## src/rtl/irb_pkg.sv

```systemverilog
// Shared types for the inverted-residual-block tile sequencer.
package irb_pkg;

    // Sequencer states; one DMA, start or wait state per pipeline step.
    typedef enum logic [3:0] {
        S_IDLE   = 4'd0,
        S_LD_W   = 4'd1,
        S_LD_FMI = 4'd2,
        S_EXP_S  = 4'd3,
        S_EXP_W  = 4'd4,
        S_DW_S   = 4'd5,
        S_DW_W   = 4'd6,
        S_PRJ_S  = 4'd7,
        S_PRJ_W  = 4'd8,
        S_ST_FMO = 4'd9,
        S_NEXT   = 4'd10,
        S_DONE   = 4'd11,
        S_ERROR  = 4'd12
    } irb_seq_state_t;

    // DMA operation selector; DMA_LD_W is the idle/reset encoding.
    typedef enum logic [1:0] {
        DMA_LD_W   = 2'd0,
        DMA_LD_FMI = 2'd1,
        DMA_ST_FMO = 2'd2
    } dma_op_t;

    // States that wait on an external responder and are guarded by the watchdog.
    function automatic logic is_guarded(irb_seq_state_t s);
        return (s == S_LD_W)  || (s == S_LD_FMI) || (s == S_ST_FMO) ||
               (s == S_EXP_W) || (s == S_DW_W)   || (s == S_PRJ_W);
    endfunction

endpackage

```

## src/rtl/irb_watchdog.sv

```systemverilog
// Per-wait watchdog: counts enabled cycles since the last clear, saturating at all-ones.
module irb_watchdog #(
    parameter int TIMEOUT_W = 16
) (
    input  logic clk,
    input  logic rst,
    input  logic i_clear,
    input  logic i_enable,
    output logic o_expired
);

    logic [TIMEOUT_W-1:0] r_cnt;

    // Clear wins over counting so a new state always starts from zero.
    always_ff @(posedge clk or posedge rst) begin
        if (rst)
            r_cnt <= '0;
        else if (i_clear)
            r_cnt <= '0;
        else if (i_enable && (r_cnt != '1))
            r_cnt <= r_cnt + 1'b1;
    end

    assign o_expired = i_enable && (r_cnt == '1);

endmodule

```

## src/rtl/irb_tile_sequencer.sv

```systemverilog
// Layer-level controller: loads weights once, then per tile runs
// LD_FMI -> EXP -> DW -> PRJ -> ST_FMO, walking tiles x-inner.
module irb_tile_sequencer
    import irb_pkg::*;
#(
    parameter int TILE_W    = 8,
    parameter int TIMEOUT_W = 16
) (
    input  logic              clk,
    input  logic              rst,
    input  logic              start,
    input  logic [TILE_W-1:0] cfg_ntx,
    input  logic [TILE_W-1:0] cfg_nty,
    output logic              dma_req,
    output logic [1:0]        dma_op,
    input  logic              dma_done,
    output logic              exp_start,
    input  logic              exp_finish,
    output logic              dw_start,
    input  logic              dw_finish,
    output logic              prj_start,
    input  logic              prj_finish,
    output logic [TILE_W-1:0] tile_x,
    output logic [TILE_W-1:0] tile_y,
    output logic              busy,
    output logic              done,
    output logic              err
);

    localparam logic [TILE_W-1:0] ONE = TILE_W'(1);

    irb_seq_state_t    r_state, w_state_nxt;
    logic [TILE_W-1:0] r_tile_x, w_tile_x_nxt;
    logic [TILE_W-1:0] r_tile_y, w_tile_y_nxt;
    logic [TILE_W-1:0] r_ntx, w_ntx_nxt;
    logic [TILE_W-1:0] r_nty, w_nty_nxt;
    logic              r_err, w_err_nxt;

    logic              w_last_x, w_last_y;
    logic              w_wd_en, w_wd_clear, w_wd_exp;
    dma_op_t           w_dma_op;

    assign w_last_x   = (r_tile_x == (r_ntx - ONE));
    assign w_last_y   = (r_tile_y == (r_nty - ONE));
    assign w_wd_en    = is_guarded(r_state);
    assign w_wd_clear = (w_state_nxt != r_state);

    irb_watchdog #(
        .TIMEOUT_W (TIMEOUT_W)
    ) u_wd (
        .clk       (clk),
        .rst       (rst),
        .i_clear   (w_wd_clear),
        .i_enable  (w_wd_en),
        .o_expired (w_wd_exp)
    );

    // State, tile counters, latched config and sticky error.
    always_ff @(posedge clk or posedge rst) begin
        if (rst) begin
            r_state  <= S_IDLE;
            r_tile_x <= '0;
            r_tile_y <= '0;
            r_ntx    <= '0;
            r_nty    <= '0;
            r_err    <= 1'b0;
        end else begin
            r_state  <= w_state_nxt;
            r_tile_x <= w_tile_x_nxt;
            r_tile_y <= w_tile_y_nxt;
            r_ntx    <= w_ntx_nxt;
            r_nty    <= w_nty_nxt;
            r_err    <= w_err_nxt;
        end
    end

    // Next-state logic; a responder pulse outside its own wait state is simply not looked at.
    always_comb begin
        w_state_nxt  = r_state;
        w_tile_x_nxt = r_tile_x;
        w_tile_y_nxt = r_tile_y;
        w_ntx_nxt    = r_ntx;
        w_nty_nxt    = r_nty;
        w_err_nxt    = r_err;
        unique case (r_state)
            S_IDLE: begin
                if (start) begin
                    // A zero tile count would never terminate; run it as one tile.
                    w_ntx_nxt    = (cfg_ntx == '0) ? ONE : cfg_ntx;
                    w_nty_nxt    = (cfg_nty == '0) ? ONE : cfg_nty;
                    w_tile_x_nxt = '0;
                    w_tile_y_nxt = '0;
                    w_err_nxt    = 1'b0;
                    w_state_nxt  = S_LD_W;
                end
            end
            S_LD_W:   if (dma_done)   w_state_nxt = S_LD_FMI;
            S_LD_FMI: if (dma_done)   w_state_nxt = S_EXP_S;
            S_EXP_S:                  w_state_nxt = S_EXP_W;
            S_EXP_W:  if (exp_finish) w_state_nxt = S_DW_S;
            S_DW_S:                   w_state_nxt = S_DW_W;
            S_DW_W:   if (dw_finish)  w_state_nxt = S_PRJ_S;
            S_PRJ_S:                  w_state_nxt = S_PRJ_W;
            S_PRJ_W:  if (prj_finish) w_state_nxt = S_ST_FMO;
            S_ST_FMO: if (dma_done)   w_state_nxt = S_NEXT;
            S_NEXT: begin
                if (w_last_x && w_last_y) begin
                    w_state_nxt = S_DONE;
                end else if (w_last_x) begin
                    w_tile_x_nxt = '0;
                    w_tile_y_nxt = r_tile_y + ONE;
                    w_state_nxt  = S_LD_FMI;
                end else begin
                    w_tile_x_nxt = r_tile_x + ONE;
                    w_state_nxt  = S_LD_FMI;
                end
            end
            S_DONE:   w_state_nxt = S_IDLE;
            S_ERROR:  w_state_nxt = S_IDLE;
            default:  w_state_nxt = S_IDLE;
        endcase
        // A response arriving on the expiry cycle still wins; otherwise abort.
        if (w_wd_exp && (w_state_nxt == r_state)) begin
            w_state_nxt = S_ERROR;
            w_err_nxt   = 1'b1;
        end
    end

    // Handshake outputs decoded straight from the state register.
    always_comb begin
        dma_req   = 1'b0;
        w_dma_op  = DMA_LD_W;
        exp_start = 1'b0;
        dw_start  = 1'b0;
        prj_start = 1'b0;
        unique case (r_state)
            S_LD_W:   begin dma_req = 1'b1; w_dma_op = DMA_LD_W;   end
            S_LD_FMI: begin dma_req = 1'b1; w_dma_op = DMA_LD_FMI; end
            S_ST_FMO: begin dma_req = 1'b1; w_dma_op = DMA_ST_FMO; end
            S_EXP_S:  exp_start = 1'b1;
            S_DW_S:   dw_start  = 1'b1;
            S_PRJ_S:  prj_start = 1'b1;
            default:  ;
        endcase
    end

    assign dma_op = w_dma_op;
    assign tile_x = r_tile_x;
    assign tile_y = r_tile_y;
    assign busy   = (r_state != S_IDLE);
    assign done   = (r_state == S_DONE);
    assign err    = r_err;

endmodule

```

## config.mk

```make
export PLATFORM = ihp-sg13g2
export DESIGN_NAME = irb_tile_sequencer
export DESIGN_NICKNAME = d
export VERILOG_FILES = /design/src/rtl/irb_pkg.sv /design/src/rtl/irb_watchdog.sv /design/src/rtl/irb_tile_sequencer.sv
export SDC_FILE = /design/constraint.sdc
export NUM_CORES = 1
export LEC_CHECK = 0
export BUFFER_PORTS_ARGS = -buffer_cell sg13g2_buf_2
export CAP_MARGIN = 20
export CELL_PAD_IN_SITES_DETAIL_PLACEMENT = 0
export CELL_PAD_IN_SITES_GLOBAL_PLACEMENT = 1
export CORE_MARGIN = 20
export CORE_UTILIZATION = 46
export DETAILED_ROUTE_END_ITERATION = 10
export GPL_TIMING_DRIVEN = 0
export PLACE_DENSITY = 0.92
export SETUP_SLACK_MARGIN = 0.4
export SYNTH_ARGS = -nofsm -noshare
export SYNTH_HDL_FRONTEND = slang
export SYNTH_SLANG_ARGS = --single-unit
```

## constraint.sdc

```tcl
create_clock -name clk -period 1.8 [get_ports clk]
set_input_delay 0.18 -clock clk [delete_from_list [all_inputs] [get_ports clk]]
set_output_delay 0.18 -clock clk [all_outputs]
set_load 0.02 [all_outputs]
```

## ihp-sg13g2_excerpts/config.mk

```make
# From ihp-sg13g2/config.mk (excerpt)
# The design's config.mk overrides what is set with ?=.
export DONT_USE_CELLS += \
sg13g2_lgcp_1 \
sg13g2_sighold \
sg13g2_slgcp_1 \
sg13g2_dfrbp_2
export IO_PLACER_V ?= Metal2
export IO_PLACER_H ?= Metal3
export MIN_ROUTING_LAYER    ?= Metal2
export MAX_ROUTING_LAYER    ?= Metal5
```

## ihp-sg13g2_excerpts/tech.lef

```lef
# From ihp-sg13g2/lef/sg13g2_tech.lef (excerpt)
LAYER Metal1
  TYPE ROUTING ;
  DIRECTION HORIZONTAL ;
  PITCH 0.42 ;
  WIDTH 0.16 ;
END Metal1
LAYER Metal2
  TYPE ROUTING ;
  DIRECTION VERTICAL ;
  PITCH 0.48 ;
  WIDTH 0.20 ;
END Metal2
LAYER Metal3
  TYPE ROUTING ;
  DIRECTION HORIZONTAL ;
  PITCH 0.42 ;
  WIDTH 0.20 ;
END Metal3
LAYER Metal4
  TYPE ROUTING ;
  DIRECTION VERTICAL ;
  PITCH 0.48 ;
  WIDTH 0.20 ;
END Metal4
LAYER Metal5
  TYPE ROUTING ;
  DIRECTION HORIZONTAL ;
  PITCH 0.42 ;
  WIDTH 0.20 ;
END Metal5
# From ihp-sg13g2/lef/sg13g2_stdcell.lef (excerpt)
SITE CoreSite
  CLASS CORE ;
  SIZE 0.48 BY 3.78 ;
END CoreSite
```

## ihp-sg13g2_excerpts/setRC.tcl

```tcl
# From ihp-sg13g2/setRC.tcl (excerpt)
# Resistance in kohm and capacitance in pF, per um of wire. Final timing uses extracted values instead.
set_layer_rc -layer Metal2 -resistance 2.53519E-03 -capacitance 1.69121E-04
set_layer_rc -layer Metal3 -resistance 1.54329E-03 -capacitance 1.82832E-04
set_layer_rc -layer Metal4 -resistance 6.31424E-04 -capacitance 1.66454E-04
set_layer_rc -layer Metal5 -resistance 6.84051E-04 -capacitance 8.57431E-05
set_wire_rc -signal -resistance 2.07259E-03 -capacitance 1.73072E-04
set_wire_rc -clock -resistance 2.48603E-03 -capacitance 1.44812E-04
```

## ihp-sg13g2_excerpts/cells.lib

```liberty
/* Excerpt of the cell library that the flow read, with its values unchanged. Cells: for some kinds
   of gate, the type with the most total area after synthesis of run 1. Some cells of the worst
   setup path after synthesis of run 1 are included. Some of that path's arcs have their delay
   table, in full. Other cells, attributes and tables are omitted. */
/* ihp-sg13g2/lib/sg13g2_stdcell_typ_1p20V_25C.lib */
library (sg13g2_stdcell_typ_1p20V_25C) {
  delay_model : table_lookup;
  capacitive_load_unit (1,pf);
  leakage_power_unit : "1pW";
  time_unit : "1ns";
  voltage_unit : "1V";
  nom_temperature : 25;
  nom_voltage : 1.2;
  operating_conditions (sg13g2_stdcell_typ_1p20V_25C) {
    process : 1;
    temperature : 25;
    voltage : 1.2;
  }
  lu_table_template (TIMING_DELAY_7x7ds1) {
    variable_1 : input_net_transition;
    variable_2 : total_output_net_capacitance;
  }
  cell (sg13g2_dfrbpq_1) {
    area : 48.9888;
    cell_leakage_power : 510.516;
    pin (Q) {
      direction : "output";
      function : "IQ";
      max_capacitance : 0.3;
      timing () {
        related_pin : "CLK";
        timing_sense : non_unate;
        timing_type : rising_edge;
        cell_fall (TIMING_DELAY_7x7ds1) {
          index_1 ("0.0186, 0.0966, 0.174, 0.3294, 0.6408, 1.263, 2.5074");
          index_2 ("0.001, 0.0234, 0.039, 0.0648, 0.108, 0.18, 0.3");
          values ( \
            "0.154285, 0.209118, 0.243731, 0.300859, 0.396453, 0.555453, 0.820278", \
            "0.191894, 0.246853, 0.281603, 0.338701, 0.434144, 0.593605, 0.857955", \
            "0.217177, 0.272107, 0.306819, 0.363899, 0.459339, 0.618299, 0.883161", \
            "0.253708, 0.308658, 0.343414, 0.400468, 0.495945, 0.654813, 0.919667", \
            "0.304544, 0.359502, 0.394272, 0.451322, 0.546755, 0.705678, 0.97054", \
            "0.373717, 0.428682, 0.463415, 0.520528, 0.615938, 0.774976, 1.03977", \
            "0.460282, 0.51517, 0.549932, 0.607023, 0.702482, 0.861511, 1.12629" \
          );
        }
      }
    }
    pin (CLK) {
      direction : "input";
      capacitance : 0.00276968;
      rise_capacitance : 0.00296935;
      fall_capacitance : 0.00253673;
    }
    pin (D) {
      direction : "input";
      capacitance : 0.00141962;
      rise_capacitance : 0.00140953;
      fall_capacitance : 0.00142972;
    }
    pin (RESET_B) {
      direction : "input";
      capacitance : 0.00508666;
      rise_capacitance : 0.00509659;
      fall_capacitance : 0.00507838;
    }
    ff (IQ,IQN) {
      clear : "RESET_B'";
      clocked_on : "CLK";
      next_state : "D";
    }
  }
  cell (sg13g2_mux2_1) {
    area : 18.144;
    cell_leakage_power : 246.339;
    pin (X) {
      direction : "output";
      function : "(!S*A0)+(S*A1)";
      max_capacitance : 0.3;
      timing () {
        related_pin : "A0";
        timing_sense : positive_unate;
        timing_type : combinational;
        cell_rise (TIMING_DELAY_7x7ds1) {
          index_1 ("0.0186, 0.0966, 0.174, 0.3294, 0.6408, 1.263, 2.5074");
          index_2 ("0.001, 0.0234, 0.039, 0.0648, 0.108, 0.18, 0.3");
          values ( \
            "0.0777625, 0.147273, 0.190965, 0.26268, 0.382368, 0.581847, 0.913768", \
            "0.112718, 0.182556, 0.226343, 0.298075, 0.417865, 0.617136, 0.948978", \
            "0.136505, 0.207222, 0.25115, 0.32316, 0.442973, 0.642231, 0.974335", \
            "0.170835, 0.242963, 0.286643, 0.35909, 0.479003, 0.678387, 1.01013", \
            "0.218396, 0.296652, 0.339802, 0.411553, 0.53116, 0.730301, 1.06282", \
            "0.278558, 0.370748, 0.41202, 0.483438, 0.602774, 0.802315, 1.13396", \
            "0.350312, 0.463567, 0.511556, 0.583101, 0.703297, 0.902573, 1.23461" \
          );
        }
      }
    }
    pin (A0) {
      direction : "input";
      capacitance : 0.00278055;
      rise_capacitance : 0.00282301;
      fall_capacitance : 0.00273808;
    }
    pin (A1) {
      direction : "input";
      capacitance : 0.00288461;
      rise_capacitance : 0.0029269;
      fall_capacitance : 0.00284232;
    }
    pin (S) {
      direction : "input";
      capacitance : 0.00505031;
      rise_capacitance : 0.00509659;
      fall_capacitance : 0.00500403;
    }
  }
  cell (sg13g2_o21ai_1) {
    area : 9.072;
    cell_leakage_power : 126.64;
    pin (Y) {
      direction : "output";
      function : "!((A1+A2)*B1)";
      max_capacitance : 0.3;
      timing () {
        related_pin : "A1";
        timing_sense : negative_unate;
        timing_type : combinational;
        cell_rise (TIMING_DELAY_7x7ds1) {
          index_1 ("0.0186, 0.0966, 0.174, 0.3294, 0.6408, 1.263, 2.5074");
          index_2 ("0.001, 0.0234, 0.039, 0.0648, 0.108, 0.18, 0.3");
          values ( \
            "0.0668415, 0.223627, 0.330984, 0.508018, 0.804765, 1.29807, 2.12143", \
            "0.0953483, 0.256032, 0.363672, 0.540956, 0.837477, 1.33134, 2.15476", \
            "0.113884, 0.283765, 0.391799, 0.569293, 0.86581, 1.36012, 2.18272", \
            "0.14018, 0.334521, 0.447091, 0.626565, 0.923634, 1.41808, 2.24234", \
            "0.177062, 0.419033, 0.545726, 0.737104, 1.04045, 1.5361, 2.35958", \
            "0.230108, 0.545586, 0.69841, 0.92049, 1.25197, 1.76604, 2.59242", \
            "0.311662, 0.729801, 0.929623, 1.20332, 1.59581, 2.17108, 3.04503" \
          );
        }
      }
    }
    pin (A1) {
      direction : "input";
      capacitance : 0.00337155;
      rise_capacitance : 0.00346418;
      fall_capacitance : 0.00327892;
    }
    pin (A2) {
      direction : "input";
      capacitance : 0.0033406;
      rise_capacitance : 0.00352754;
      fall_capacitance : 0.00315366;
    }
    pin (B1) {
      direction : "input";
      capacitance : 0.00320963;
      rise_capacitance : 0.00329962;
      fall_capacitance : 0.00311964;
    }
  }
}
```

Yosys cells after proc, flatten, opt, wreduce, memory -nomap -nowiden
Cells that the tools add are included.
- flip-flop bits (word level): 53
- input bits: 23
- output and inout bits: 25
- word-level logic and storage cells: 83
- $add $sub $neg: 5
- equal/unequal tests: 20
- mux-type cells: 29
- reductions and logical operators: 22
- operators by type and width (cell ; number):
    two-way mux 8 bit ; 7
    one-hot mux 4 bit (11 select lines) ; 1
    two-way mux 4 bit ; 9
    two-way mux 16 bit ; 2
    one-hot mux 8 bit (2 select lines) ; 2
    adder 16 x 1 -> 16 bit (second input constant) ; 1
    adder 8 x 1 -> 8 bit (second input constant) ; 2
    == test 16 bit (second input constant) ; 1
    == test 4 x 3 -> 1 bit (second input constant) ; 4
    == test 4 bit (second input constant) ; 4
    == test 8 bit ; 2
    zero test 8 bit ; 2
    inequality test 16 bit (second input constant) ; 1
    subtractor 8 x 1 -> 8 bit (second input constant) ; 2
    == test 4 x 2 -> 1 bit (second input constant) ; 2
    nonzero test 2 bit ; 4
    two-way mux 1 bit ; 7
    inequality test 2 bit (second input constant) ; 3
    logical OR 1 bit ; 5
    == test 4 x 1 -> 1 bit (second input constant) ; 1
    == test 4 bit ; 1
    logical AND 1 bit ; 4
    zero test 4 bit ; 1
    inequality test 4 bit ; 1
    other kinds (6) ; 7

Depth between registers and ports, before layout
Gate-level depths: netlist of run 1.
- depth after elaboration: 11
- depth in mapped cells: 10
- depth with buffers taken out: 8

Modules after synthesis
Synthesis of run 1 repeated with hierarchy kept, for this count alone.
- cells, all modules: 378
- area total of the unflattened synthesis: 5831.0 um^2
- by module, submodules not included (module ; instances ; cells each ; area an instance (um^2) ; sequential area each (um^2)):
    irb_tile_sequencer ; 1 ; 279 ; 4243.4 ; 1812.6
    irb_watchdog ; 1 ; 99 ; 1587.6 ; 783.8

Worst setup path after synthesis of run 1
OpenSTA, ideal clock, no wires.
- path type: flip-flop to flip-flop
- start point: reg r_nty[0]
- end point: reg r_tile_x[0] (netlist: tile_x[0])
- setup time: 0.131 ns
- data arrival time: 1.481 ns
- data required time: 1.669 ns
- path slack: 0.188 ns
- stages on the path, launching flop included: 10
- buffers on the path: 1
- clock period less this slack: 1.612 ns
- cell sequence: dfrbpq_1 > or4_1 > o21ai_1 > mux2_1 > o21ai_1 > and4_1 > buf_4 > nor4_2 > nor2_2 > o21ai_1
- longest elaborated chain between the ends: 5
- ends and longest elaborated chain (element ; RTL line ; text):
    start: declaration ; irb_tile_sequencer.sv:36 ; logic [TILE_W-1:0] r_nty, w_nty_nxt;
    start signal: assignment ; irb_tile_sequencer.sv:72 ; r_nty <= w_nty_nxt;
    subtractor 8 x 1 -> 8 bit ; irb_tile_sequencer.sv:44 ; assign w_last_y = (r_tile_y == (r_nty - ONE));
    == test 8 bit ; irb_tile_sequencer.sv:44 ;
    logical AND 1 bit ; irb_tile_sequencer.sv:107 ; if (w_last_x && w_last_y) begin
    inequality test 2 bit (no line) ; - ;
    AND reduction 3 bit (no line) ; - ;
    end signal: assignment ; irb_tile_sequencer.sv:69 ; r_tile_x <= w_tile_x_nxt;
    end: declaration ; irb_tile_sequencer.sv:33 ; logic [TILE_W-1:0] r_tile_x, w_tile_x_nxt;
Every way passes these cells.
A chain may end at the register's enable or synchronous reset.

Final worst setup path of run 1
- start point: reg r_tile_x[6] (netlist: tile_x[6])
- end point: reg r_tile_x[0] (netlist: tile_x[0])
- longest elaborated chain between the ends: 4
- elaborated cells between the ends (all ways): 7
- those cells by class: eq/ne: 2; mux: 3; reduce/logical: 2
- ends and longest elaborated chain (element ; RTL line ; text):
    == test 8 bit * ; irb_tile_sequencer.sv:43 ; assign w_last_x = (r_tile_x == (r_ntx - ONE));
    two-way mux 8 bit / logical AND 1 bit (equally long branches) ; irb_tile_sequencer.sv:109, irb_tile_sequencer.sv:107 ;
    two-way mux 8 bit / inequality test 2 bit (equally long branches) ; - ;
    one-hot mux 8 bit (2 select lines) / AND reduction 3 bit (equally long branches) ; - ;
Mark *: on every way between the ends. The rest lies on a longest branch, timed or not. The select of a mux whose other input is x is not followed.

The excerpt's cells in the synthesized netlist of run 1
- cells by type (cell type ; number ; total area (um^2)):
    dfrbpq_1 ; 53 ; 2596.4
    mux2_1 ; 18 ; 326.6
    o21ai_1 ; 36 ; 326.6
    types not in the excerpt (28) ; 242 ; 2315.1
    all cells ; 349 ; 5564.7

Slew, load and delay along the worst setup path after synthesis of run 1
OpenSTA, ideal clock, no wires.
- path type: flip-flop to flip-flop
- launch clock arrival: 0.0000 ns
- arc by arc (cell type ; timing arc ; edges ; input slew (ns) ; load capacitance (pF) ; arc delay (ns) ; output arrival (ns)):
    dfrbpq_1 ; CLK->Q ; rise->fall ; 0.0000 ; 0.0170 ; 0.1846 ; 0.1846
    or4_1 ; A->X ; fall->fall ; 0.0605 ; 0.0163 ; 0.2597 ; 0.4442
    o21ai_1 ; A1->Y ; fall->rise ; 0.0844 ; 0.0057 ; 0.1248 ; 0.5690
    mux2_1 ; A0->X ; rise->rise ; 0.0970 ; 0.0035 ; 0.1207 ; 0.6897
    o21ai_1 ; A2->Y ; rise->fall ; 0.0345 ; 0.0024 ; 0.0503 ; 0.7400
    and4_1 ; D->X ; fall->fall ; 0.0391 ; 0.0036 ; 0.0928 ; 0.8329
    buf_4 ; A->X ; fall->fall ; 0.0262 ; 0.0218 ; 0.0805 ; 0.9134
    nor4_2 ; B->Y ; fall->rise ; 0.0318 ; 0.0335 ; 0.3057 ; 1.2191
    nor2_2 ; A->Y ; rise->fall ; 0.3391 ; 0.0249 ; 0.1659 ; 1.3850
    o21ai_1 ; A2->Y ; fall->rise ; 0.1162 ; 0.0014 ; 0.0962 ; 1.4812
- data arrival time: 1.4812 ns
- data required time: 1.6692 ns
- path slack: 0.1880 ns

==> metrics.yaml, run 1 <==
status:
  status: "completed"
critical_path:
  regToRegEndpoint: "tile_x[0]$_DFFE_PP0P_"
  cp_max_fo: 8
  rr_startpoint: "tile_x[6]$_DFFE_PP0P_"
  critPathRequiredTime_ns: 1.90
  cp-end-kind: "flop"
  crit_type: "flop to flop"
  ff2ff_setup_slack_ns: 0.1
  cp-start-kind: "flop"
  arrival_ns: 1.80
  reg2regPathDepth: 11
layout:
  final_cells: 454
  fillers: 584
  final_util_pct: 60.09
  area_growth_pct: 25.07
  nets: 472
  num_antenna_cells: 0
  final_layout_size_suffix_gt1_share_pct: 24.67
grt:
  grtUsageTotal_pct: 7.107
  antenna_found_initial: 0
  grt_pass1_vias: 2905
  overflow: 0
  grt_pass1_wl_mm: 18.10
  grt_max_degree: 9
clocking:
  cts.sinks: 53
  worstSkewPairLatency_ns: 0.24
  clockBufferDepth: 2
  h-tree-depth: 3
  cts_buffers: 9
  cts_tree: "done"
  cts-root-buf: "buf_4"
  clkSlewWorstSetupHoldPaths_ns: 0.06
synth:
  synth_nets: 372
  synth_compound_area_share_pct: 12.58
  syn_area_per_cell_um2: 15.94
  ys_types: 31
  yosys_warnings: 1
  synth_xor_area_share_pct: 7.043
  yosys-top-cells-area: "dfrbpq_1, mux2_1, o21ai_1"
  yosys.area.top_type: "dfrbpq_1"
  synthCells: 349
  synth-seq-cells: 53
  synth_comb_area_leader: "simple AND/OR/NAND/NOR gates"
  synth_area_um2: 5565
  seq_area_frac_synth_pct: 46.66
  synth-simple-area-share_pct: 24.78
  synthMuxAreaShare_pct: 5.869
  synth_top_area_share_pct: 46.66
floorplanning:
  die_y_um: 150.0
  start_util_pct: 48.04
  pin_count: 48
  rows: 28
  die-area_um2: 22500
  core_um2: 11580
  die_width_um: 150.0
  nWellTaps: 0
pwr:
  peakVddDrop_v: 0.004622
  p_per_area_nw_per_um2: 663.3
  p_leak_nw: 337.8
detailed_routing:
  drc_errors: 0
  dr_total_vias: 2846
  routed_via_density: 6.269
  wirelength_mm: 11.32
  ant_nets: 0
  wl_per_cell_um: 24.92
  wl_metal3_mm: 4.833
  dr.pass1.iters: 4
  wl_metal2_mm: 6.071
  dr_wl_metal4_um: 408
  dr.first_iter.drc_count: 176
sta:
  worst_pin_slew_ns: 0.2434
  fin_crit_sh_pct: 94.48
  finalMaxSlewViolations: 0
  timing.fmax_mhz: 588.0
  slew_headroom_pct: 90.29
  fanout_violations: 0
  rsz0062_at_grt: "yes"
  period_needed_ns: 1.701
  worst_clock_skew_ns: 0.006230
  holdWs_ns: 0.1257
  hold_viol: 0
  setup_violations: 0
  setup_slack_ns: 0.09941
min_path:
  min_path_type: "primary input to flop"
  min_from: "cfg_ntx[0]"
  hold_depth: 3
  min_to: "r_ntx[0]$_DFFE_PP0P_"
placed_design:
  routabilityCongestion: 0.5288
  post-place-ws_ns: -0.1045
  io_buffer_count: 47
  dp.cells: 417
  hpwl_mm: 8.248
job:
  drv_cap: 0
## layout by cell type (no fill, tap or decap), types with 4 or more instances in the layout
cell,n
nor2b_1,8
a21o_1,6
nor4_1,4
xor2_1,15
nand3_1,14
a221oi_1,4
nor2_1,29
nand2_1,22
buf_2,49
o21ai_1,36
nand4_1,6
dfrbpq_1,43
buf_16,4
or2_1,6
nor3_1,14
inv_1,18
a21oi_1,21
buf_4,12
dfrbpq_2,10
buf_1,35
buf_8,13
and2_1,10
xnor2_1,12
mux2_1,18
nand2b_1,6
nor2_2,15
## worst max path at each step
stage / from / depth (start not counted) / slack [ns] / endpoint
2_1_floorplan: r_nty[1]$_DFFE_PP0P_ / 9 / 0.26 / tile_x[1]$_DFFE_PP0P_
3_3_place_gp: r_nty[3]$_DFFE_PP0P_ / 9 / -0.07 / tile_x[3]$_DFFE_PP0P_
3_5_place_dp: r_ntx[6]$_DFFE_PP0P_ / 10 / -0.10 / tile_x[1]$_DFFE_PP0P_
4_1_cts: r_ntx[1]$_DFFE_PP0P_ / 11 / 0.14 / tile_x[0]$_DFFE_PP0P_
5_1_grt: tile_x[6]$_DFFE_PP0P_ / 11 / -0.02 / tile_y[6]$_DFFE_PP0P_
6_report: tile_x[6]$_DFFE_PP0P_ / 11 / 0.1 / tile_x[0]$_DFFE_PP0P_
## cell type report
cell class	count	area [um^2]	share of cell area, %
clock buffer	13	159.7	2.294
timing repair buffer	89	987.0	14.18
buffer	11	214.1	3.076
inverter	15	81.65	1.173
sequential	53	2615	37.57
clock inverter	3	16.33	0.2346
multi-input combinational	270	2887	41.48
## critical path, cell delays in order, from the launching register on
cell,delay (ns)
dfrbpq_2,0.20
xnor2_1,0.15
nand3_1,0.15
mux2_1,0.15
a221oi_1,0.24
and4_1,0.22
buf_8,0.09
buf_8,0.07
a21o_1,0.07
nor2_2,0.04
buf_8,0.08
o21ai_1,0.10
## what timing repair did
| action | in CTS | in global routing |
|---|---|---|
| gates resized for setup | 50 | 15 |
| pin swaps | 30 | 9 |
| setup buffers | 20 | 1 |
| endpoints found under the setup margin | 49 | 42 |
| hold buffers | 0 | 0 |
## through the flow
stage                     setup TNS [ns]  area, um^2  power [mW]
after floorplan                        0        5617       3.117
after global placement           -0.5632        6044       3.405
after detailed placement          -1.252        6196       3.480
after CTS                              0        6817       4.458
after global routing            -0.06386        6960       4.854
final                                  0        6960       4.617
## registers in the layout, summed over array words and instances, names as in the netlist
register / flops
r_state: 4
u_wd.r_cnt: 16
r_nty: 8
tile_y: 8
r_ntx: 8
err: 1
tile_x: 8
## synthesized netlist by cell type
cell type / count
buf_2: 1
mux2_1: 18
nand3b_1: 3
buf_4: 1
or4_1: 3
nor4_1: 5
a21oi_1: 24
nand2b_1: 6
nor2_1: 43
a22oi_1: 2
a221oi_1: 4
or3_1: 3
and4_1: 2
xnor2_1: 12
or2_1: 6
nor4_2: 2
o21ai_1: 36
a21o_1: 6
nand4_1: 6
nor2b_1: 8
nand2_1: 23
dfrbpq_1: 53
buf_1: 9
nor2_2: 1
and2_1: 10
and3_1: 2
nor3_2: 1
xor2_1: 15
nand3_1: 14
inv_1: 15
nor3_1: 15
## where the power goes
part | switching (mW) | total (mW) | internal (mW)
Combinational | 0.889 | 2.02 | 1.13
Clock | 0.262 | 0.477 | 0.214
Sequential | 0.168 | 2.12 | 1.95
Total | 1.32 | 4.62 | 3.30
## kinds of logic (layout without fill, tap and decap cells)
kind of cell / count (synthesis) / after routing
xor+xnor: 27 / 27
mux: 18 / 18
flops: 53 / 53
buf+inv: 26 / 131
compound gates: 72 / 72
simple gates: 153 / 153
## per-layer routing
layer	track usage, %	up-vias	share of wire (%)
Metal1	-	1466	-
Metal2	18.59	1303	54
Metal3	10.77	75	43
Metal4	0	2	3.6
Metal5	0	-	0.0088
No activity file was read; power rests on OpenSTA's default activity.
==> inputs of run 2 (changes only) <==
--- a/config.mk
+++ b/config.mk
@@ -13,8 +13,10 @@
 export CORE_UTILIZATION = 46
 export DETAILED_ROUTE_END_ITERATION = 10
 export GPL_TIMING_DRIVEN = 0
+export HOLD_SLACK_MARGIN = 0.06
 export PLACE_DENSITY = 0.92
 export SETUP_SLACK_MARGIN = 0.4
 export SYNTH_ARGS = -nofsm -noshare
 export SYNTH_HDL_FRONTEND = slang
+export SYNTH_HIERARCHICAL = 1
 export SYNTH_SLANG_ARGS = --single-unit
==> constraint.sdc (replaced) <==
create_clock -name clk -period 1.8 [get_ports clk]
set_input_delay 0.09 -clock clk [delete_from_list [all_inputs] [get_ports clk]]
set_output_delay 0.09 -clock clk [all_outputs]
set_load 0.02 [all_outputs]
==> metrics.yaml, run 2 <==
status:
  status: "completed"
grt:
  grt_max_degree: 9  # unchanged
  grt_pass1_wl_mm: 19.63  # +8.5%
  grt_use_metal2_pct: 20.04  # +1.5 points
  use_metal4_pct: 0  # unchanged
  grtUsagemetal3_pct: 9.792  # -0.98 points
  busiest_layer: "Metal2"
  overflow: 0  # unchanged
  grt_pass1_vias: 3113  # +7.2%
  grtUsageTotal_pct: 7.135  # +0.028 points
  antenna_found_initial: 0  # unchanged
detailed_routing:
  dr_wl_metal4_um: 556  # +36%
  dr.pass1.iters: 4  # unchanged
  dr.first_iter.drc_count: 137  # -22%
  wirelength_mm: 12.70  # +12%
  wl_metal3_mm: 4.927  # +1.9%
  wl_per_cell_um: 23.82  # -4.4%
  ant_nets: 0  # unchanged
  wl_metal2_mm: 7.179  # +18%
  dr_total_vias: 3323  # +17%
  routed_via_density: 6.235  # -0.55%
  drc_errors: 0  # unchanged
layout:
  seq_area_um2: 2622  # +0.28%
  final_layout_size_suffix_gt1_share_pct: 27.02  # +2.3 points
  nets: 551  # +17%
  num_antenna_cells: 0  # unchanged
  final_util_pct: 62.61  # +2.5 points
  regMostFlops: "u_wd/r_cnt"
  area_growth_pct: 32.20
  largest_register_ffs: 16  # unchanged
  layout_common_cells: "buf_1, buf_2, dfrbpq_1"
  multiInputGateArea_um2: 3172  # +9.9%
  fillers: 627  # +7.4%
  mostFrequentLayoutCell: "buf_1"
sta:
  holdWs_ns: 0.08763  # -0.03804 ns
  fin_crit_sh_pct: 99.67  # +5.2 points
  setup_violations: 0  # unchanged
  rsz0062_at_grt: "yes"
  worst_pin_slew_ns: 0.3246  # +0.08120 ns
  fanout_violations: 0  # unchanged
  finalMaxSlewViolations: 0  # unchanged
  period_needed_ns: 1.794  # +0.09354 ns
  worst_clock_skew_ns: 0.01020  # +0.003974 ns
  hold_viol: 0  # unchanged
  slew_headroom_pct: 87.06  # -3.2 points
  timing.fmax_mhz: 557.4  # -5.2%
clocking:
  cts.sinks: 53  # unchanged
  clkSlewWorstSetupHoldPaths_ns: 0.05  # about the same
  clockBufferDepth: 2  # unchanged
  cts_tree: "done"
  worstSkewPairLatency_ns: 0.23  # about the same
  cts_buffers: 9  # unchanged
  h-tree-depth: 3  # unchanged
  cts-root-buf: "buf_4"
placed_design:
  hpwl_mm: 8.587  # +4.1%
  io_buffer_count: 47  # unchanged
  routabilityCongestion: 0.5180  # -2.0%
synth:
  yosys-top-cells-area: "dfrbpq_1, mux2_1, a21oi_1"
  synthMostInstantiatedCell: "dfrbpq_1"
  synth_top_flop_cell: "dfrbpq_1"
  synthCells: 378  # +8.3%
  yosys.area.top_type: "dfrbpq_1"
  synth_nets: 401  # +7.8%
  synth_area_um2: 5831  # +4.8%
  yosys-top-cells-count: "dfrbpq_1, a21oi_1, nor2_1"
  syn_area_per_cell_um2: 15.43  # -3.2%
  synth_top_area_share_pct: 44.53  # -2.1 points
  synth-seq-cells: 53  # unchanged
  yosys_warnings: 4  # +3
  seq_area_frac_synth_pct: 44.53  # -2.1 points
  ys_types: 31  # unchanged
floorplanning:
  nWellTaps: 0  # unchanged
  start_util_pct: 47.36  # -0.68 points
  die_width_um: 152.6  # +1.7%
  rows: 29  # +3.6%
  core_um2: 12310  # +6.3%
  die_y_um: 152.6  # +1.7%
  pin_count: 48  # unchanged
  die-area_um2: 23280  # +3.5%
critical_path:
  cp-start-kind: "flop"
  cp_max_fo: 3  # -5
  cp-end-kind: "flop"
  arrival_ns: 1.88  # +0.08 ns
  crit_type: "flop to flop"
  critPathRequiredTime_ns: 1.88  # -0.02 ns
pwr:
  p_per_area_nw_per_um2: 678.7  # +2.3%
  p_leak_nw: 340.5  # +0.81%
  peakVddDrop_v: 0.01356  # +190%
min_path:
  min_path_type: "primary input to asynchronous set/reset pin"
job:
  drv_cap: 0  # unchanged
## run 2: kinds of logic (layout without fill, tap and decap cells)
logic type | Yosys count | in the layout | synth area share (%)
xor+xnor | 14 | 14 | 3.485
mux | 20 | 20 | 6.223
simple gates | 167 | 167 | 27.69
buf+inv | 43 | 198 | 4.636
flops | 53 | 53 | 44.53
compound gates | 81 | 81 | 13.43
## run 2: final timing paths
| check | startpoint | to | slack, ns | depth (start not counted) |
|---|---|---|---|---|
| worst max-delay path | r_state[3]$_DFF_PP0_ | u_wd/r_cnt[14]$_DFFE_PP0P_ | 0.006 | 17 |
| worst min-delay path | rst | u_wd/r_cnt[6]$_DFFE_PP0P_ | 0.09 | 2 |
| worst max register to register | r_state[3]$_DFF_PP0_ | u_wd/r_cnt[14]$_DFFE_PP0P_ | 0.006 | 17 |
| worst min register to register | err$_DFFE_PP0P_ | err$_DFFE_PP0P_ | 0.30 | 2 |
| max in group asynchronous | rst | r_nty[1]$_DFFE_PP0P_ | 1.06 | 5 |
| min in group clk | dma_done | r_state[1]$_DFF_PP0_ | 0.21 | 4 |
## run 2: layout make-up
cell class | count | area share (%)
plain buffers | 14 | 2.730
clock buffers | 13 | 2.071
clock inverters | 3 | 0.2118
inverters | 29 | 2.118
multi-input cells | 282 | 41.14
flip-flops and latches | 53 | 34.01
repair buffers | 139 | 17.72
## run 2: through the flow
| stage | cells | cell area, um^2 | total power [mW] | setup TNS [ns] | setup WS (ns) |
|---|---|---|---|---|---|
| final | 533 | 7709 | 5.232 | 0 | 0.005872 |
| after global routing | 533 | 7709 | 5.540 | -0.09201 | -0.07035 |
| after CTS | 522 | 7401 | 4.912 | 0 | 0.09301 |
| after detailed placement | 443 | 6483 | 4.185 | -3.473 | -0.3912 |
| after global placement | 425 | 6352 | 4.069 | -1.338 | -0.1643 |
| after floorplan | 378 | 5926 | 3.656 | 0 | 0.08136 |
## run 2: metal layers
layer	up-vias	part of all wire [%]
Metal1	1691	-
Metal4	5	4.4
Metal5	-	0.25
Metal3	106	39
Metal2	1521	57
## run 2: report_power, final
part           internal (mW)  switching, mW  total, mW
Combinational           1.18           1.16       2.34
Sequential              2.13          0.280       2.41
Clock                  0.215          0.265      0.480
Total                   3.52           1.71       5.23
## run 2: timing repair
| item | in CTS | in global routing |
|---|---|---|
| resized for setup | 28 | 43 |
| pin swaps | 21 | 17 |
| endpoints found under the setup margin | 51 | 50 |
| endpoints found under the hold margin | 16 | 0 |
| hold buffers | 16 | 0 |
| setup buffers | 47 | 11 |
## run 2: critical path, cell delays in order, from the launching register on
cell and delay (ns):
dfrbpq_2 0.20, buf_8 0.08, nor2_2 0.07, xor2_1 0.18
nand2_2 0.09, nor4_2 0.15, nand2b_2 0.09, buf_1 0.08
buf_1 0.06, buf_1 0.06, buf_1 0.06, buf_1 0.06
buf_1 0.07, buf_1 0.07, buf_1 0.06, buf_1 0.06
buf_1 0.06, a221oi_1 0.14
==> inputs of run 3 (changes only) <==
--- a/config.mk
+++ b/config.mk
@@ -14,6 +14,7 @@
 export DETAILED_ROUTE_END_ITERATION = 10
 export GPL_TIMING_DRIVEN = 0
 export HOLD_SLACK_MARGIN = 0.06
+export MAX_ROUTING_LAYER = Metal4
 export PLACE_DENSITY = 0.92
 export SETUP_SLACK_MARGIN = 0.4
 export SYNTH_ARGS = -nofsm -noshare
==> metrics.yaml, run 3 (same netlist as run 2, synthesis figures left out) <==
layout:
  layout_common_cells: "buf_1, buf_2, dfrbpq_1"
  fin_area_um2: 7713  # about the same
  regMostFlops: "u_wd/r_cnt"
  final_layout_size_suffix_gt1_share_pct: 26.78  # -0.24 points
  num_antenna_cells: 0  # unchanged
  largest_register_ffs: 16  # unchanged
  mostFrequentLayoutCell: "buf_1"
  nets: 552  # +0.18%
  area_growth_pct: 32.27  # about the same
min_path:
  min_path_type: "primary input to asynchronous set/reset pin"
grt:
  grt_max_degree: 9  # unchanged
  antenna_found_initial: 0  # unchanged
  grt_pass1_wl_mm: 19.74  # +0.55%
  grtUsageTotal_pct: 9.923  # +2.8 points
  grt_pass1_vias: 3119  # +0.19%
  overflow: 0  # unchanged
sta:
  setup_violations: 0  # unchanged
  hold_viol: 0  # unchanged
  worst_pin_slew_ns: 0.3148  # -0.009729 ns
  fin_tns_setup_ns: 0  # unchanged
  setup_slack_ns: 0.03041  # +0.02454 ns
  fanout_violations: 0  # unchanged
  timing.fmax_mhz: 565.1  # +1.4%
  worst_clock_skew_ns: 0.01178  # +0.001575 ns
  period_needed_ns: 1.770  # -0.02454 ns
  fin_crit_sh_pct: 98.31  # -1.4 points
  finalMaxSlewViolations: 0  # unchanged
  slew_headroom_pct: 87.44  # +0.39 points
  rsz0062_at_grt: "yes"
detailed_routing:
  wirelength_mm: 12.76  # +0.49%
  dr.pass1.iters: 4  # unchanged
  drc_errors: 0  # unchanged
  dr.first_iter.drc_count: 141  # +2.9%
  dr_total_vias: 3272  # -1.5%
  ant_nets: 0  # unchanged
  routed_via_density: 6.127  # -1.7%
  wl_per_cell_um: 23.89  # +0.30%
clocking:
  h-tree-depth: 3  # unchanged
  cts.sinks: 53  # unchanged
  clockBufferDepth: 2  # unchanged
  cts_tree: "done"
  clkSlewWorstSetupHoldPaths_ns: 0.05  # about the same
  worstSkewPairLatency_ns: 0.23  # about the same
  cts-root-buf: "buf_4"
  cts_buffers: 9  # unchanged
floorplanning:
  rows: 29  # unchanged
  start_util_pct: 47.36  # unchanged
  pin_count: 48  # unchanged
  core_um2: 12310  # unchanged
  die_width_um: 152.6  # unchanged
  nWellTaps: 0  # unchanged
  die_y_um: 152.6  # unchanged
  die-area_um2: 23280  # unchanged
critical_path:
  regToRegEndpoint: "u_wd/r_cnt[14]$_DFFE_PP0P_"
  path_depth: 17  # unchanged
  cp-end-kind: "flop"
  critPathRequiredTime_ns: 1.89  # about the same
  critPathLaunch: "r_state[3]$_DFF_PP0_"
  cpMostUsedCell: "buf_1"
  reg2regPathDepth: 17  # unchanged
  critPathSlowestCell: "dfrbpq_2"
  cp-start-kind: "flop"
  crit_family: "buffers and inverters"
  cp_num_buf_inv: 11  # unchanged
  cp_max_fo: 3  # unchanged
  arrival_ns: 1.86  # -0.02 ns
  cpPeakStageDelay_ns: 0.20  # about the same
  crit_type: "flop to flop"
  ff2ff_setup_slack_ns: 0.03  # +0.02 ns
  rr_startpoint: "r_state[3]$_DFF_PP0_"
  path_cells: "buf_8 -> nor2_2 -> xor2_1 -> nand2_2 -> nor4_2 -> nand2b_2 -> buf_1 -> buf_1 -> buf_1 -> buf_1 -> buf_1 -> buf_1 -> buf_1 -> buf_1 -> buf_1 -> buf_1 -> a221oi_1"
pwr:
  power_mw: 5.240  # +0.15%
  peakVddDrop_v: 0.01625  # +20%
  p_leak_nw: 340.6  # about the same
  p_per_area_nw_per_um2: 679.4  # +0.10%
status:
  status: "completed"
placed_design:
  post-place-ws_ns: -0.3912  # unchanged
  place_area_um2: 6483  # unchanged
  io_buffer_count: 47  # unchanged
  routabilityCongestion: 0.6435  # +24%
  hpwl_mm: 8.587  # unchanged
job:
  drv_cap: 0  # unchanged
[run 3: area by class of cell]
type,count,area (um^2)
buffer,14,210.5
inverter,29,163.3
multi-input combinational,282,3168
clock buffer,13,159.7
sequential,53,2622
clock inverter,3,16.33
timing repair buffer,140,1374
fill,627,4600
[run 3: report_power, final]
| group | switching [mW] | internal [mW] |
|---|---|---|
| Clock | 0.268 | 0.215 |
| Combinational | 1.16 | 1.18 |
| Sequential | 0.279 | 2.13 |
[run 3: metrics by stage]
stage          util, %  hold slack (ns)  instances
3_5_place_dp     52.65           0.2716        443
3_3_place_gp     51.59           0.2702        425
4_1_cts          60.11          0.07092        522
6_report         62.64          0.08733        534
5_1_grt          62.64          0.06551        534
2_1_floorplan        -           0.2074        378
[run 3: repair_timing]
item,4_1_cts,5_1_grt
setup buffers,47,12
resized for setup,28,42
cloned,0,0
hold endpoints to repair,16,0
pin swaps,21,17
hold buffers,16,0
endpoints found under the setup margin,51,50
[run 3: per-layer routing]
metal	GRT usage (%)	wire [um]
Metal4	0	481
Metal5	-	0
Metal3	9.851	4874
Metal2	19.94	7402
[run 3: worst max path at each step]
stage,endpoint,slack [ns]
2_1_floorplan,u_wd/r_cnt[8]$_DFFE_PP0P_,0.08
3_3_place_gp,u_wd/r_cnt[8]$_DFFE_PP0P_,-0.16
3_5_place_dp,u_wd/r_cnt[8]$_DFFE_PP0P_,-0.39
4_1_cts,u_wd/r_cnt[14]$_DFFE_PP0P_,0.09
5_1_grt,u_wd/r_cnt[14]$_DFFE_PP0P_,-0.07
6_report,u_wd/r_cnt[14]$_DFFE_PP0P_,0.03
[run 3: worst reg2reg max path: cells and delay by family (launching register included)]
kind / cells / stage delay, ns
and+or+nand+nor: 4 / 0.40
buffers and inverters: 11 / 0.73
xor gates and xnor gates: 1 / 0.17
DFF: 1 / 0.20
AOI/OAI and AO/OA: 1 / 0.13
